### src/rtl/intc_responder_pkg.sv
// Shared types and constants for the interrupt responder: FSM states,
// configuration register map and the source-count ceiling.
package intc_pkg;

  localparam int MAX_SRC = 16;

  localparam logic [1:0] REG_MASK  = 2'd0;
  localparam logic [1:0] REG_EDGE  = 2'd1;
  localparam logic [1:0] REG_PEND  = 2'd2;
  localparam logic [1:0] REG_INSVC = 2'd3;

  typedef enum logic [1:0] {
    IDLE = 2'd0,
    REQ  = 2'd1,
    ACK  = 2'd2
  } state_t;

endpackage

### src/rtl/intc_responder_if.sv
// CPU-side interrupt handshake: irq/iack request-acknowledge plus the vector
// return path and the end-of-interrupt strobe.
//
// Handshake: irq is a level request held by the controller; the CPU raises
// iack (one or more cycles) and the vector is valid on vec_data the cycle
// after iack is first sampled, for as long as vec_valid stays high.
interface intc_responder_if;
  logic        irq;
  logic        iack;
  logic        eoi;
  logic [15:0] vec_data;
  logic        vec_valid;

  modport master (
    input  irq,
    input  vec_data,
    input  vec_valid,
    output iack,
    output eoi
  );

  modport slave (
    output irq,
    output vec_data,
    output vec_valid,
    input  iack,
    input  eoi
  );
endinterface

### src/rtl/intc_responder_prio_enc.sv
// Find-lowest-set-bit encoder; index 0 is the highest priority.
module intc_prio_enc #(
  parameter int W = 8
) (
  input  logic [W-1:0] bits,
  output logic         found,
  output logic [3:0]   idx
);

  // Scan downward so the lowest set bit is the last to write idx.
  always_comb begin
    found = 1'b0;
    idx   = 4'd0;
    for (int i = W - 1; i >= 0; i--) begin
      if (bits[i]) begin
        found = 1'b1;
        idx   = 4'(i);
      end
    end
  end

endmodule

### src/rtl/intc_responder.sv
// Interrupt controller at the device end of the CPU irq/iack handshake:
// synchronizes sources, keeps MASK/EDGE/PENDING/INSERVICE, returns vectors.
module intc_responder
  import intc_pkg::*;
#(
  parameter int         NUM_SRC  = 8,
  parameter logic [7:0] VEC_BASE = 8'h20,
  parameter logic [7:0] SPUR_VEC = 8'hFF
) (
  input  logic                clk,
  input  logic                reset,
  intc_responder_if.slave     bus,
  input  logic [NUM_SRC-1:0]  src,
  input  logic                cfg_we,
  input  logic [1:0]          cfg_addr,
  input  logic [15:0]         cfg_wdata,
  output logic [15:0]         cfg_rdata,
  output state_t              state_dbg
);

  state_t state, state_nxt;

  logic [NUM_SRC-1:0] sync1, sync2, sync3;
  logic [NUM_SRC-1:0] mask_q, edge_q, pend_q, insvc_q;
  logic [NUM_SRC-1:0] set_vec, cfg_clr, ack_set, eoi_clr;
  logic [NUM_SRC-1:0] eligible;
  logic [3:0]         win_idx, insvc_idx, win_q;
  logic               win_found, insvc_found, win_valid_q;
  logic               ack_first, latch_en, req_exists;
  logic [4:0]         ceiling;
  logic               unused_wdata;

  assign unused_wdata = ^cfg_wdata;

  always_ff @(posedge clk or posedge reset) begin
    if (reset) begin
      sync1 <= '0;
      sync2 <= '0;
      sync3 <= '0;
    end else begin
      sync1 <= src;
      sync2 <= sync1;
      sync3 <= sync2;
    end
  end

  assign set_vec  = (edge_q & sync2 & ~sync3) | (~edge_q & sync2);
  assign eligible = pend_q & ~mask_q;

  intc_prio_enc #(.W(NUM_SRC)) u_win_enc (
    .bits  (eligible),
    .found (win_found),
    .idx   (win_idx)
  );

  intc_prio_enc #(.W(NUM_SRC)) u_ceil_enc (
    .bits  (insvc_q),
    .found (insvc_found),
    .idx   (insvc_idx)
  );

  assign ceiling    = insvc_found ? {1'b0, insvc_idx} : 5'(NUM_SRC);
  assign req_exists = win_found && ({1'b0, win_idx} < ceiling);

  always_comb begin
    cfg_clr = '0;
    ack_set = '0;
    eoi_clr = '0;
    if (cfg_we && cfg_addr == REG_PEND)
      cfg_clr = cfg_wdata[NUM_SRC-1:0];
    for (int i = 0; i < NUM_SRC; i++) begin
      ack_set[i] = ack_first && win_valid_q && (win_q == 4'(i));
      eoi_clr[i] = bus.eoi && insvc_found && (insvc_idx == 4'(i));
    end
  end

  // The acknowledge clear beats a same-cycle level set, so a level source
  // that is still high shows up pending again one cycle later.
  always_ff @(posedge clk or posedge reset) begin
    if (reset) begin
      mask_q  <= '0;
      edge_q  <= '0;
      pend_q  <= '0;
      insvc_q <= '0;
    end else begin
      if (cfg_we && cfg_addr == REG_MASK) mask_q <= cfg_wdata[NUM_SRC-1:0];
      if (cfg_we && cfg_addr == REG_EDGE) edge_q <= cfg_wdata[NUM_SRC-1:0];
      pend_q  <= ((pend_q & ~cfg_clr) | set_vec) & ~ack_set;
      insvc_q <= (insvc_q & ~eoi_clr) | ack_set;
    end
  end

  always_ff @(posedge clk or posedge reset) begin
    if (reset) begin
      state       <= IDLE;
      win_q       <= '0;
      win_valid_q <= 1'b0;
      ack_first   <= 1'b0;
    end else begin
      state     <= state_nxt;
      ack_first <= latch_en;
      if (latch_en) begin
        win_q       <= win_idx;
        win_valid_q <= req_exists;
      end
    end
  end

  // An iack that races a vanishing request still wins; the CPU gets the
  // spurious vector instead of a dangling acknowledge.
  always_comb begin
    state_nxt = state;
    latch_en  = 1'b0;
    case (state)
      IDLE: if (req_exists) state_nxt = REQ;
      REQ: begin
        if (bus.iack) begin
          state_nxt = ACK;
          latch_en  = 1'b1;
        end else if (!req_exists) begin
          state_nxt = IDLE;
        end
      end
      ACK: if (!bus.iack) state_nxt = IDLE;
      default: state_nxt = IDLE;
    endcase
  end

  always_comb begin
    bus.irq       = (state == REQ);
    bus.vec_valid = (state == ACK);
    bus.vec_data  = 16'h0000;
    if (state == ACK)
      bus.vec_data = {8'h00, win_valid_q ? (VEC_BASE + 8'(win_q)) : SPUR_VEC};
  end

  always_comb begin
    cfg_rdata = '0;
    case (cfg_addr)
      REG_MASK:  cfg_rdata[NUM_SRC-1:0] = mask_q;
      REG_EDGE:  cfg_rdata[NUM_SRC-1:0] = edge_q;
      REG_PEND:  cfg_rdata[NUM_SRC-1:0] = pend_q;
      default:   cfg_rdata[NUM_SRC-1:0] = insvc_q;
    endcase
  end

  assign state_dbg = state;

endmodule

### src/flat_wrapper.sv
// flat-port wrapper written by rule: the top's interface ports become plain ports
module intc_responder_flat import intc_pkg::*;
#(
  parameter int         NUM_SRC  = 8,
  parameter logic [7:0] VEC_BASE = 8'h20,
  parameter logic [7:0] SPUR_VEC = 8'hFF
)
  (clk, reset, src, cfg_we, cfg_addr, cfg_wdata, cfg_rdata, state_dbg, bus_irq, bus_vec_data, bus_vec_valid, bus_iack, bus_eoi);
  intc_responder_if bus_i ();
  input  logic clk;
  input  logic reset;
  input  logic [NUM_SRC-1:0] src;
  input  logic cfg_we;
  input  logic [1:0] cfg_addr;
  input  logic [15:0] cfg_wdata;
  output logic [15:0] cfg_rdata;
  output state_t state_dbg;
  output wire logic [$bits(bus_i.irq)-1:0] bus_irq;
  output wire logic [$bits(bus_i.vec_data)-1:0] bus_vec_data;
  output wire logic [$bits(bus_i.vec_valid)-1:0] bus_vec_valid;
  input wire logic [$bits(bus_i.iack)-1:0] bus_iack;
  input wire logic [$bits(bus_i.eoi)-1:0] bus_eoi;
  assign bus_irq = bus_i.irq;
  assign bus_vec_data = bus_i.vec_data;
  assign bus_vec_valid = bus_i.vec_valid;
  assign bus_i.iack = bus_iack;
  assign bus_i.eoi = bus_eoi;
  intc_responder #(.NUM_SRC(NUM_SRC), .VEC_BASE(VEC_BASE), .SPUR_VEC(SPUR_VEC)) u_core (.clk(clk), .reset(reset), .bus(bus_i), .src(src), .cfg_we(cfg_we), .cfg_addr(cfg_addr), .cfg_wdata(cfg_wdata), .cfg_rdata(cfg_rdata), .state_dbg(state_dbg));
endmodule
### config.mk
export PLATFORM = asap7
export DESIGN_NAME = intc_responder_flat
export DESIGN_NICKNAME = d
export VERILOG_FILES = /design/src/rtl/intc_responder_pkg.sv /design/src/rtl/intc_responder_if.sv /design/src/rtl/intc_responder_prio_enc.sv /design/src/rtl/intc_responder.sv /design/src/flat_wrapper.sv
export SDC_FILE = /design/constraint.sdc
export NUM_CORES = 1
export LEC_CHECK = 0
export BUFFER_PORTS_ARGS = -buffer_cell BUFx2_ASAP7_75t_R
export CAP_MARGIN = 10
export CELL_PAD_IN_SITES_DETAIL_PLACEMENT = 1
export CELL_PAD_IN_SITES_GLOBAL_PLACEMENT = 2
export CORE_MARGIN = 1
export CORE_UTILIZATION = 30
export CORNER = WC
export CTS_CLUSTER_SIZE = 20
export DETAILED_ROUTE_END_ITERATION = 8
export PLACE_DENSITY = 0.71
export SETUP_SLACK_MARGIN = 15.0
export SLEW_MARGIN = 10
export SYNTH_ARGS = -nofsm -noshare
export SYNTH_HDL_FRONTEND = slang
export SYNTH_HIERARCHICAL = 1
export SYNTH_MINIMUM_KEEP_SIZE = 0
export SYNTH_SLANG_ARGS = --single-unit
export TNS_END_PERCENT = 10
### constraint.sdc
# times in ps, capacitances in fF
create_clock -name clk -period 460 [get_ports clk]
set_input_delay 115 -clock clk [delete_from_list [all_inputs] [get_ports clk]]
set_output_delay 115 -clock clk [all_outputs]
set_load 2 [all_outputs]
Word level (Yosys, flattened, before mapping)
Index checks and enable logic that the tools add are counted.
- multiplexer cells: 44
- equality and inequality tests: 21
- add/subtract/negate cells: 1
- magnitude comparators: 1
- reduce and logical (&&, ||, !) cells: 27
- bitwise operators: 16
- operators with widths (operator ; number):
    $mux 4 ; 15
    $and 8x8->8 ; 7
    $not 8->8 ; 6
    $eq 4x3->1 const B ; 8
    $mux 8 ; 3
    $or 8x8->8 ; 3
    $pmux 8 s3 ; 1
    $logic_and 1x1->1 ; 22
    $mux 1 ; 18
    $eq 4x2->1 const B ; 4
    $eq 4x1->1 const B ; 2
    $logic_not 4->1 ; 2
    $mux 2 ; 4
    $add 6x4->7 const A ; 1
    $mux 3 ; 2
    $pmux 2 s3 ; 1
    $lt 4x5->1 ; 1
    $eq 2x1->1 const B ; 2
    $eq 2x2->1 const B ; 2
    $logic_not 2->1 ; 2
    $ne 3x3->1 const B ; 1
    $reduce_and 3->1 ; 1
    $ne 2x1->1 const B ; 1
    $ne 2x2->1 const B ; 1
- logic and storage cells: 121
- register bits: 64
- output and inout port bits: 36
- input bits: 31

Logic depth before layout (Yosys ltp)
Gate-level depths: netlist of run 1.
- depth after elaboration: 15
- depth in mapped cells: 10
- depth with buffers taken out: 8

Modules after synthesis
Netlist of run 1, hierarchy kept.
- modules (own cells, without submodules) (module ; area an instance (um2) ; cells each ; seq. area each (um2) ; times used):
    intc_responder ; 45.679 ; 315 ; 24.261 ; 1
    intc_prio_enc ; 1.633 ; 20 ; 0.000 ; 2

Worst setup path before layout of run 1
No wires, ideal clock.
- path kind: register to register
- start point: reg u_core.insvc_q[5]
- end point: reg u_core.win_valid_q
- cell stages (with the launch flop): 11
- buffers on the path: 2
- slack: -18.8 ps
- library setup time: 10.6 ps
- clock period less this slack: 478.8 ps
- arrival: 468.2 ps
- data required time: 449.4 ps
- cells stage by stage: DFFASRHQNx1 > INVx1 > NOR2x1 > OA21x2 > OA211x2 > BUFx2 > INVx2 > AOI211x1 > OR4x1 > OA211x2 > BUFx6f
- longest elaborated chain between the ends: 9
- elaborated cells on any way between the ends: 15
- ends and longest elaborated chain (what ; RTL line ; RTL):
    start: declaration ; intc_responder.sv:24 ; logic [NUM_SRC-1:0] mask_q, edge_q, pend_q, insvc_q;
    start signal: assignment ; intc_responder.sv:89 ; insvc_q <= (insvc_q & ~eoi_clr) | ack_set;
    $mux 4 (6 in series) ; intc_responder_prio_enc.sv:15 ; if (bits[i]) begin
    net u_core.insvc_idx[1] ; intc_responder.sv:27 ; logic [3:0] win_idx, insvc_idx, win_q;
    $mux 4 ; intc_responder.sv:62 ; assign ceiling = insvc_found ? {1'b0, insvc_idx} : 5'(NUM_SRC);
    $lt 4x5->1 ; intc_responder.sv:63 ; assign req_exists = win_found && ({1'b0, win_idx} < ceiling);
    $logic_and 1x1->1 ; intc_responder.sv:63 ;
    end signal: assignment ; intc_responder.sv:104 ; win_valid_q <= req_exists;
    end: declaration ; intc_responder.sv:28 ; logic win_found, insvc_found, win_valid_q;
The timed path passes the listed nets, and every way through them passes these cells.
A chain may end at the register's enable or synchronous reset.

Final worst setup path of run 1
- start point: reg u_core.insvc_q[5]
- end point: out cfg_rdata[5]
- longest elaborated chain between the ends: 1
- ends and longest elaborated chain (what ; RTL line ; RTL):
    $pmux 8 s3 ; intc_responder.sv:139 ; case (cfg_addr)
    end: declaration ; flat_wrapper.sv:16 ; output logic [15:0] cfg_rdata;
No other way between the ends.

==> results of run 1 <==
-- power groups by stage --
stage / combinational (mW) / clock [mW] / sequential (mW)
2_1_floorplan: 0.179 / 0 / 0.167
3_3_place_gp: 0.195 / 0 / 0.174
3_5_place_dp: 0.197 / 0 / 0.174
4_1_cts: 0.212 / 0.0948 / 0.168
5_1_grt: 0.247 / 0.0998 / 0.168
6_report: 0.234 / 0.0928 / 0.167
-- cell usage in the layout (no fill, tap or decap), types with 2 or more instances in the layout --
cell type,synthesis,routed
DFFASRHQNx1,64,64
AO221x1,2,2
AND3x1,9,9
OR3x1,12,12
OAI21x1,7,7
INVx3,1,4
BUFx6f,3,12
AO21x1,26,26
TIEHIx1,1,64
NAND2x1,36,35
AOI21x1,11,11
OR5x1,4,4
OA211x2,11,11
BUFx4,0,9
OA21x2,37,37
BUFx2,30,64
BUFx3,4,14
INVx1,55,48
OR5x2,2,2
OR2x2,2,2
INVx4,0,2
NOR3x1,2,2
AND4x1,5,5
TIELOx1,3,18
INVx2,2,7
NOR2x1,20,20
-- sequential cells by signal, summed over array words and instances, names as in the netlist, 4 cells and up --
signal and count:
u_core/edge_q 8, u_core/insvc_q 8, u_core/mask_q 8, u_core/pend_q 8
u_core/sync1 8, u_core/sync2 8, u_core/sync3 8, u_core/win_q 4
-- cells by family after synthesis --
logic type | count (synthesis) | share of synthesized area
other | 4 | 0.003575
DFF | 64 | 0.4957
buffers and inverters | 95 | 0.1138
and+or+nand+nor | 95 | 0.1787
AOI/OAI and AO/OA | 97 | 0.2082
-- worst paths after layout --
path                              startpoint                   to  slack [ps]  depth (start not counted)
setup / recovery           u_core/insvc_q[5]         cfg_rdata[5]          12                          5
max in group asynchronous              reset  u_core/state_dbg[0]         287                          3
hold / removal                        src[2]      u_core/sync1[2]          20                          1
min in group asynchronous              reset      u_core/sync1[2]          45                          2
setup reg to reg           u_core/insvc_q[5]   u_core/win_valid_q          12                          9
hold reg to reg              u_core/sync1[6]      u_core/sync2[6]          64                          1
-- final cells by class --
cell class	count	area share
repair buffers	89	0.1227
clock buffers	12	0.02223
well taps	94	0.04445
flip-flops and latches	64	0.3935
inverters	58	0.04469
clock inverters	4	0.005202
multi-input cells	192	0.3091
tie cells	82	0.05817
-- through the flow --
step / util / setup TNS, ps
2_1_floorplan: - / 0
3_3_place_gp: 0.3507 / 0
3_5_place_dp: 0.3507 / 0
4_1_cts: 0.3681 / 0
5_1_grt: 0.3813 / -5.644
6_report: 0.3813 / 0
-- metal layers --
metal,vias to the layer above,wire [um],track usage
M3,115,489,0.1161
M4,45,66,0.02418
M6,0,0,0
M5,0,46,0.02537
M1,1337,-,-
M7,-,0,0
M2,1954,431,0.1331
-- repair_timing --
item | 4_1_cts | 5_1_grt
pin swaps | 0 | 18
gates resized for setup | 2 | 27
setup buffers | 14 | 18
endpoints found under the setup margin | 19 | 18
==> flow_summary_export.csv, run 1 <==
group,metric,value,unit
status,status,"complete, no violations",
yosys,yosys_warnings,35,
critical_path,crit_type,"reg -> out",
die,dieWidth,14.77,um
global_route,grt_pass1_vias,3417,
timing,hold_viol,0,
critical_path,path_buf_inv,3,
timing,whs,19.51,ps
yosys,synth_common_cells,"64 x DFFASRHQNx1, 55 x INVx1, 37 x OA21x2, 36 x NAND2x1, 30 x BUFx2",
finish,regArea,24.26,um2
cts,cts_tree,"built",
placed_design,dp.cells,547,
finish,final-instance-count-excl-fill,595,
yosys,syn_area,48.95,um2
timing,max_slew_margin,0.5925,
critical_path,critPathArrivalTime,333,ps
finish,area_growth,25.98,%
global_route,grt_pass1_wl,1.619,mm
cts,cts_inserted_buffers,9,
route,drt_iter0_drc,123,
cts,cts_sinks,64,
timing,setup_viol,0,
route,wirelength,1.033,mm
yosys,ys_ff_latch,64,
die,top_level_ports,67,
finish,drive_gt1_frac,0.3393,
placed_design,dpl_worst_slack,7.109,ps
timing,max_freq,2232,MHz
route,postRouteAntennaNets,0,
yosys,synthFlopType,"DFFASRHQNx1",
yosys,synth_area_leaders,"DFFASRHQNx1 50%, OA21x2 7.7%, NAND2x1 6.4%, INVx1 4.9%, AO21x1 4.6%",
placed_design,portBuffers,42,
timing,finalMaxSlewViolations,0,
critical_path,path_common_cell,"AO21x1",
yosys,yosysMostFrequentCell,"DFFASRHQNx1",
route,via_per_inst,5.800,
critical_path,worst_path_max_delay_cell,"DFFASRHQNx1",
global_route,grt_usage,0.06068,
finish,final_area,61.66,um2
pwr,p_clk_frac,0.188,
critical_path,path_max_fanout,3,
route,wl_per_cell,1.736,um
yosys,synth.top_cell.area_share,0.4957,
critical_path,cp_top_family,"flip-flops",
timing,fin_crit_sh,0.9742,
placed_design,placed_area,56.72,um2
cts,clk_path_buf_depth,2,
finish,nets,527,
timing,fin_ws,11.88,ps
run,drv_cap,0,
yosys,async_flop_share,1.000,
die,dieArea,218.2,um2
critical_path,crit_chain,"INVx2 -> BUFx6f -> AO21x1 -> AO21x1 -> BUFx3",
cts,cts_max_level,3,
placed_design,gp_congestion,0.5328,
global_route,grt_max_degree,40,
worst_hold_path,worstHoldPathType,"in -> reg",
pwr,vdd_drop_max,0.001822,V
critical_path,cp-start-kind,"flop",
route,drt_first_pass_iters,4,
cts,root_buffer,"BUFx4",
timing,finalClockSkew,5.516,ps
pwr,p_switching,187.2,uW
timing,rsz0062_at_grt,"true",
pwr,power_leakage,575.3,nW
critical_path,critPathRequiredTime,345,ps
yosys,syn_inst,355,
yosys,yosysTopAreaCell,"DFFASRHQNx1",
finish,fill_cells,994,
timing,worst_slew_pin_slew,130.4,ps
pwr,p_int,305.0,uW
global_route,grt_overflow_total,0,
pwr,p_seq_frac,0.338,
yosys,avgSynthCellArea,0.1379,um2
placed_design,hpwl,771.5,um
pwr,p_per_area,7993,mW/mm2
critical_path,critPathMaxStageDelay,97,ps
route,drc,0,
die,start_util,0.3027,
route,vias,3451,
yosys,yosysSeqAreaShare,0.4957,
timing,period_minus_slack,448.1,ps
pwr,power_frac_comb,0.474,
yosys,synth_cell_types,29,
cts,clk_pin_slew,33,ps
finish,multi_input_area,19.06,um2
pwr,finalPower,492.8,uW
die,core_area,161.7,um2
die,fp.dieH,14.77,um
die,rows,47,
cts,clkLatencyLatePin,91,ps
cts,cts_hold_buf,0,
critical_path,endpoint_kind,"output port",
pwr,p_sw_frac,0.3799,
finish,antenna_cells,0,
(Power assumes the default switching activity.)
==> inputs of run 2 (changes only) <==
Settings changed: CORE_ASPECT_RATIO set to 0.5.
==> run 2 against run 1 <==
  * Cell count fell by 5.9%
  * Sequential power about the same
  * Clock power up 3.2%
  * Design area shrank 2.2%
  * Critical path type is now reg -> reg
  * Critical endpoint is now u_core/win_valid_q
==> flow_summary_export.csv, run 2 (same netlist as run 1, synthesis figures left out) <==
group,metric,value,unit
cts,cts_sinks,64,
cts,cts_tree,"built",
timing,setup_viol,0,
worst_hold_path,worstHoldPathType,"in -> reg",
timing,worst_slew_pin_slew,144.3,ps
route,m4WireLength,68,um
die,dieArea,221.3,um2
route,wirelength,1.018,mm
cts,cts_max_level,3,
critical_path,path_max_fanout,7,
finish,area_growth,23.18,%
pwr,power_leakage,563.8,nW
pwr,finalPower,486.5,uW
finish,mostFrequentLayoutCells,"64 x DFFASRHQNx1, 64 x TIEHIx1, 60 x BUFx2",
placed_design,placed_area,55.94,um2
die,top_level_ports,67,
die,rows,33,
global_route,grt_pass1_wl,1.628,mm
timing,rsz0062_at_grt,"true",
global_route,grt_max_degree,32,
pwr,p_per_area,8069,mW/mm2
cts,clk_pin_slew,34,ps
timing,hold_viol,0,
run,drv_cap,0,
critical_path,crit_type,"reg -> reg",
timing,fin_crit_sh,0.9758,
route,wl_per_cell,1.818,um
cts,root_buffer,"BUFx4",
critical_path,critPathArrivalTime,533,ps
die,dieWidth,20.06,um
pwr,vdd_drop_max,0.001601,V
critical_path,endpoint_kind,"flop",
finish,fill_cells,1034,
route,drc,0,
route,postRouteAntennaNets,0,
critical_path,cp-start-kind,"flop",
route,via_per_inst,6.030,
finish,drive_gt1_frac,0.3300,
route,drt_iter0_drc,63,
timing,finalClockSkew,5.760,ps
route,vias,3377,
finish,antenna_cells,0,
placed_design,gp_congestion,0.5457,
finish,nets,520,
route,wl_m3,427,um
timing,finalMaxSlewViolations,0,
timing,period_minus_slack,448.9,ps
global_route,grt_pass1_vias,3264,
die,start_util,0.3046,
route,wl_m2,487,um
cts,clkLatencyLatePin,91,ps
route,drt_first_pass_iters,3,
timing,max_slew_margin,0.5491,
timing,max_freq,2228,MHz
status,status,"complete, no violations",
cts,clk_path_buf_depth,2,
cts,cts_inserted_buffers,9,
placed_design,portBuffers,42,
timing,whs,19.75,ps
die,core_area,160.7,um2
placed_design,hpwl,767.8,um
finish,final_area,60.29,um2
die,fp.dieH,11.03,um
global_route,grt_usage,0.05888,
critical_path,critPathRequiredTime,544,ps
global_route,grt_overflow_total,0,
-- run 2: cell type report --
cell class                 instances  area (um2)  share of cell area
clock buffer                      12       1.443             0.02394
timing repair buffer              82       6.940              0.1151
clock inverter                     4      0.3208            0.005320
tie                               82       3.587             0.05949
tap                               66       1.925             0.03192
multi-input combinational        192       19.06              0.3161
sequential                        64       24.26              0.4024
inverter                          58       2.756             0.04571
-- run 2: stage by stage --
step	std cells	utilization	setup TNS [ps]	setup WS (ps)
after floorplan	433	-	0	15.19
after global placement	519	0.3481	0	9.250
after detailed placement	519	0.3481	0	7.737
after CTS	547	0.3653	0	2.105
after global routing	560	0.3752	-8.755	-2.450
final	560	0.3752	0	11.14
-- run 2: worst paths after layout --
path / start / end / slack, ps / cells past startpoint
min reg2reg: u_core/sync1[4] / u_core/sync2[4] / 63 / 1
min: src[7] / u_core/sync1[7] / 20 / 1
max reg2reg: u_core/insvc_q[5] / u_core/win_valid_q / 11 / 9
max in group asynchronous: reset / u_core/insvc_q[0] / 294 / 3
min in group asynchronous: reset / u_core/sync1[7] / 43 / 2
max: u_core/insvc_q[5] / u_core/win_valid_q / 11 / 9
-- run 2: power breakdown --
part           internal [mW]  total, mW  switching, mW
Clock                 0.0477     0.0958         0.0481
Sequential             0.145      0.167         0.0219
Combinational          0.108      0.224          0.115
Total                  0.301      0.486          0.185
-- run 2: timing repair --
action	CTS	global route
hold buffers	0	0
pin swaps	0	21
resized for setup	3	22
setup buffers	12	13
setup endpoints to repair	19	17
-- run 2: critical path, stage by stage (launching register included) --
cell and delay (ps):
DFFASRHQNx1 102, INVx2 24, BUFx2 32, NOR2x1 19, OA21x2 32, OA211x2 63
INVx5 23, AOI211x1 33, OR4x1 57, OA211x2 57
-- run 2: routing by layer --
layer	vias up	track usage	part of all wire
M1	1323	-	-
M2	1897	0.1469	0.48
M3	123	0.09894	0.42
M4	34	0.02525	0.067
M5	0	0.01968	0.033
M6	0	0	0
M7	-	0	0
==> inputs of run 3 (changes only) <==
Settings changed: CTS_BUF_LIST set to BUFx8_ASAP7_75t_R BUFx16f_ASAP7_75t_R, SYNTH_HIERARCHICAL 1 to not set, SYNTH_MINIMUM_KEEP_SIZE 0 to not set.
==> run 3 against run 2 <==
  * Synthesized area down 4.0%
  * Critical path depth is 5 lower
  * Die area down 3.4%
  * Via count fell by 2.8%
  * Fmax up 0.74%
  * Clock power increased by 17%
  * Highest routed layer unchanged
  * Critical path type is now reg -> out
==> flow_summary_export.csv, run 3 <==
group,metric,value,unit
status,status,"complete, no violations",
timing,period_minus_slack,445.5,ps
critical_path,path_max_fanout,5,
timing,fin_crit_sh,0.9686,
global_route,grt_pass1_wl,1.634,mm
cts,clk_path_buf_depth,2,
die,dieWidth,19.70,um
run,drv_cap,0,
yosys,synth.top_cell.area_share,0.5082,
cts,cts_max_level,3,
critical_path,crit_type,"reg -> out",
route,postRouteAntennaNets,0,
pwr,p_clk_frac,0.244,
global_route,grt_max_degree,33,
finish,antenna_cells,0,
timing,finalMaxSlewViolations,0,
yosys,synth_cell_types,28,
die,rows,32,
finish,mostFrequentLayoutCells,"63 x DFFASRHQNx1, 63 x TIEHIx1, 57 x BUFx2",
timing,finalClockSkew,4.446,ps
die,dieArea,213.7,um2
placed_design,dp.cells,502,
finish,final-instance-count-excl-fill,527,
yosys,syn_inst,334,
pwr,power_leakage,530.2,nW
finish,nets,489,
placed_design,portBuffers,42,
cts,cts_sinks,63,
worst_hold_path,worstHoldPathType,"in -> reg",
finish,fill_cells,966,
yosys,yosys_warnings,1,
timing,setup_viol,0,
cts,cts_tree,"built",
yosys,yosysTopAreaCell,"DFFASRHQNx1",
pwr,p_int,289.5,uW
yosys,yosysSeqAreaShare,0.5082,
cts,cts_inserted_buffers,9,
die,fp.dieH,10.85,um
placed_design,hpwl,804.2,um
placed_design,gp_congestion,0.5335,
critical_path,cp_top_family,"flip-flops",
yosys,synth_area_leaders,"DFFASRHQNx1 51%, OA21x2 8.7%, NAND2x1 7.4%, BUFx2 5.0%, AO21x1 4.8%",
pwr,vdd_drop_max,0.001813,V
yosys,syn_area,46.99,um2
die,core_area,152.6,um2
yosys,synth_common_cells,"63 x DFFASRHQNx1, 48 x INVx1, 40 x NAND2x1, 40 x OA21x2, 32 x BUFx2",
pwr,p_seq_frac,0.355,
die,start_util,0.3080,
timing,fin_ws,14.45,ps
timing,tns,0,ps
route,drc,0,
route,drt_first_pass_iters,3,
route,vias,3282,
finish,area_growth,22.12,%
yosys,async_flop_share,1.000,
placed_design,dpl_worst_slack,12.44,ps
timing,hold_viol,0,
yosys,ys_ff_latch,63,
timing,max_freq,2244,MHz
critical_path,crit_chain,"NAND2x1 -> OA211x2 -> AO21x1 -> BUFx3",
pwr,power_frac_comb,0.401,
critical_path,worst_path_max_delay_cell,"DFFASRHQNx1",
timing,whs,37.77,ps
timing,max_slew_margin,0.5000,
pwr,p_sw_frac,0.3667,
cts,root_buffer,"BUFx8",
critical_path,critPathRequiredTime,345,ps
pwr,p_switching,168.0,uW
yosys,avgSynthCellArea,0.1407,um2
route,wirelength,1.050,mm
yosys,synthFlopType,"DFFASRHQNx1",
critical_path,critPathMaxStageDelay,111,ps
die,top_level_ports,67,
cts,cts_hold_buf,0,
critical_path,path_buf_inv,1,
finish,final_util,0.3761,
critical_path,endpoint_kind,"output port",
yosys,yosysMostFrequentCell,"DFFASRHQNx1",
route,drt_iter0_drc,73,
critical_path,critPathArrivalTime,331,ps
global_route,grt_usage,0.06228,
critical_path,cp-start-kind,"flop",
global_route,grt_pass1_vias,3120,
finish,drive_gt1_frac,0.3391,
global_route,grt_overflow_total,0,
route,wl_per_cell,1.992,um
pwr,p_per_area,7980,mW/mm2
cts,clk_pin_slew,24,ps
timing,rsz0062_at_grt,"true",
route,via_per_inst,6.228,
cts,clkLatencyLatePin,77,ps
timing,worst_slew_pin_slew,160.0,ps
-- run 3: timing repair --
item,in CTS,in global routing
pin swaps,4,2
endpoints found under the setup margin,8,11
resized for setup,4,3
hold endpoints to repair,0,0
setup buffers,1,8
-- run 3: worst paths after layout --
kind	start	to	slack [ps]	cells after the start
min in group asynchronous	reset	u_core.sync2[7]	75	2
min reg2reg	u_core.sync1[6]	u_core.sync2[6]	65	1
min	src[3]	u_core.sync1[3]	38	1
max	u_core.insvc_q[3]	cfg_rdata[3]	14	4
max reg2reg	u_core.insvc_q[3]	u_core.state_dbg[0]	47	8
max in group asynchronous	reset	u_core.state_dbg[1]	247	3
-- run 3: kinds of logic (layout without fill, tap and decap cells) --
group           Yosys count  after routing  synth area share
compound gates          105            105            0.2383
xor+xnor                  1              1          0.003413
buf+inv                  85            137            0.1005
flops                    63             63            0.5082
other cells               2             79          0.001862
simple gates             78             78            0.1477
-- run 3: layer usage --
metal | part of all wire | up-vias | wire length, um | GRT usage
M7 | 0 | - | 0 | 0
M2 | 0.45 | 1857 | 477 | 0.1521
M3 | 0.43 | 147 | 447 | 0.1076
M6 | 0 | 0 | 0 | 0
M5 | 0.028 | 0 | 29 | 0.01870
M1 | - | 1247 | - | -
M4 | 0.090 | 31 | 95 | 0.02942
-- run 3: final cells by class --
class	instances	area [um2]	share of cell area
Timing Repair Buffer	68	5.263	0.09172
Clock inverter	7	0.5978	0.01042
Tie cell	79	3.455	0.06021
Inverter	53	2.449	0.04268
Clock buffer	9	1.575	0.02744
Sequential cell	63	23.88	0.4162
Tap cell	64	1.866	0.03252
Multi-Input combinational cell	184	18.30	0.3189
-- run 3: power groups by stage --
stage | combinational [mW] | sequential [mW] | clock [mW]
CTS | 0.180 | 0.163 | 0.114
detailed placement | 0.178 | 0.166 | 0
floorplan | 0.145 | 0.164 | 0
global placement | 0.177 | 0.166 | 0
finish | 0.184 | 0.162 | 0.112
global route | 0.195 | 0.164 | 0.119
-- run 3: through the flow --
stage / total power, mW / instance area, um2
2_1_floorplan: 0.3094 / 50.36
3_3_place_gp: 0.3429 / 54.46
3_5_place_dp: 0.3437 / 54.46
4_1_cts: 0.4577 / 56.76
5_1_grt: 0.4778 / 57.39
6_report: 0.4580 / 57.39
-- run 3: worst reg2reg max path, stage delays in order, from the launching register on --
cell and delay [ps]:
DFFASRHQNx1 117, BUFx2 48, AND2x4 30, AND3x1 35, AND2x2 40, NAND2x1 16, OA21x2 33, OR3x1 27
AND3x2 41
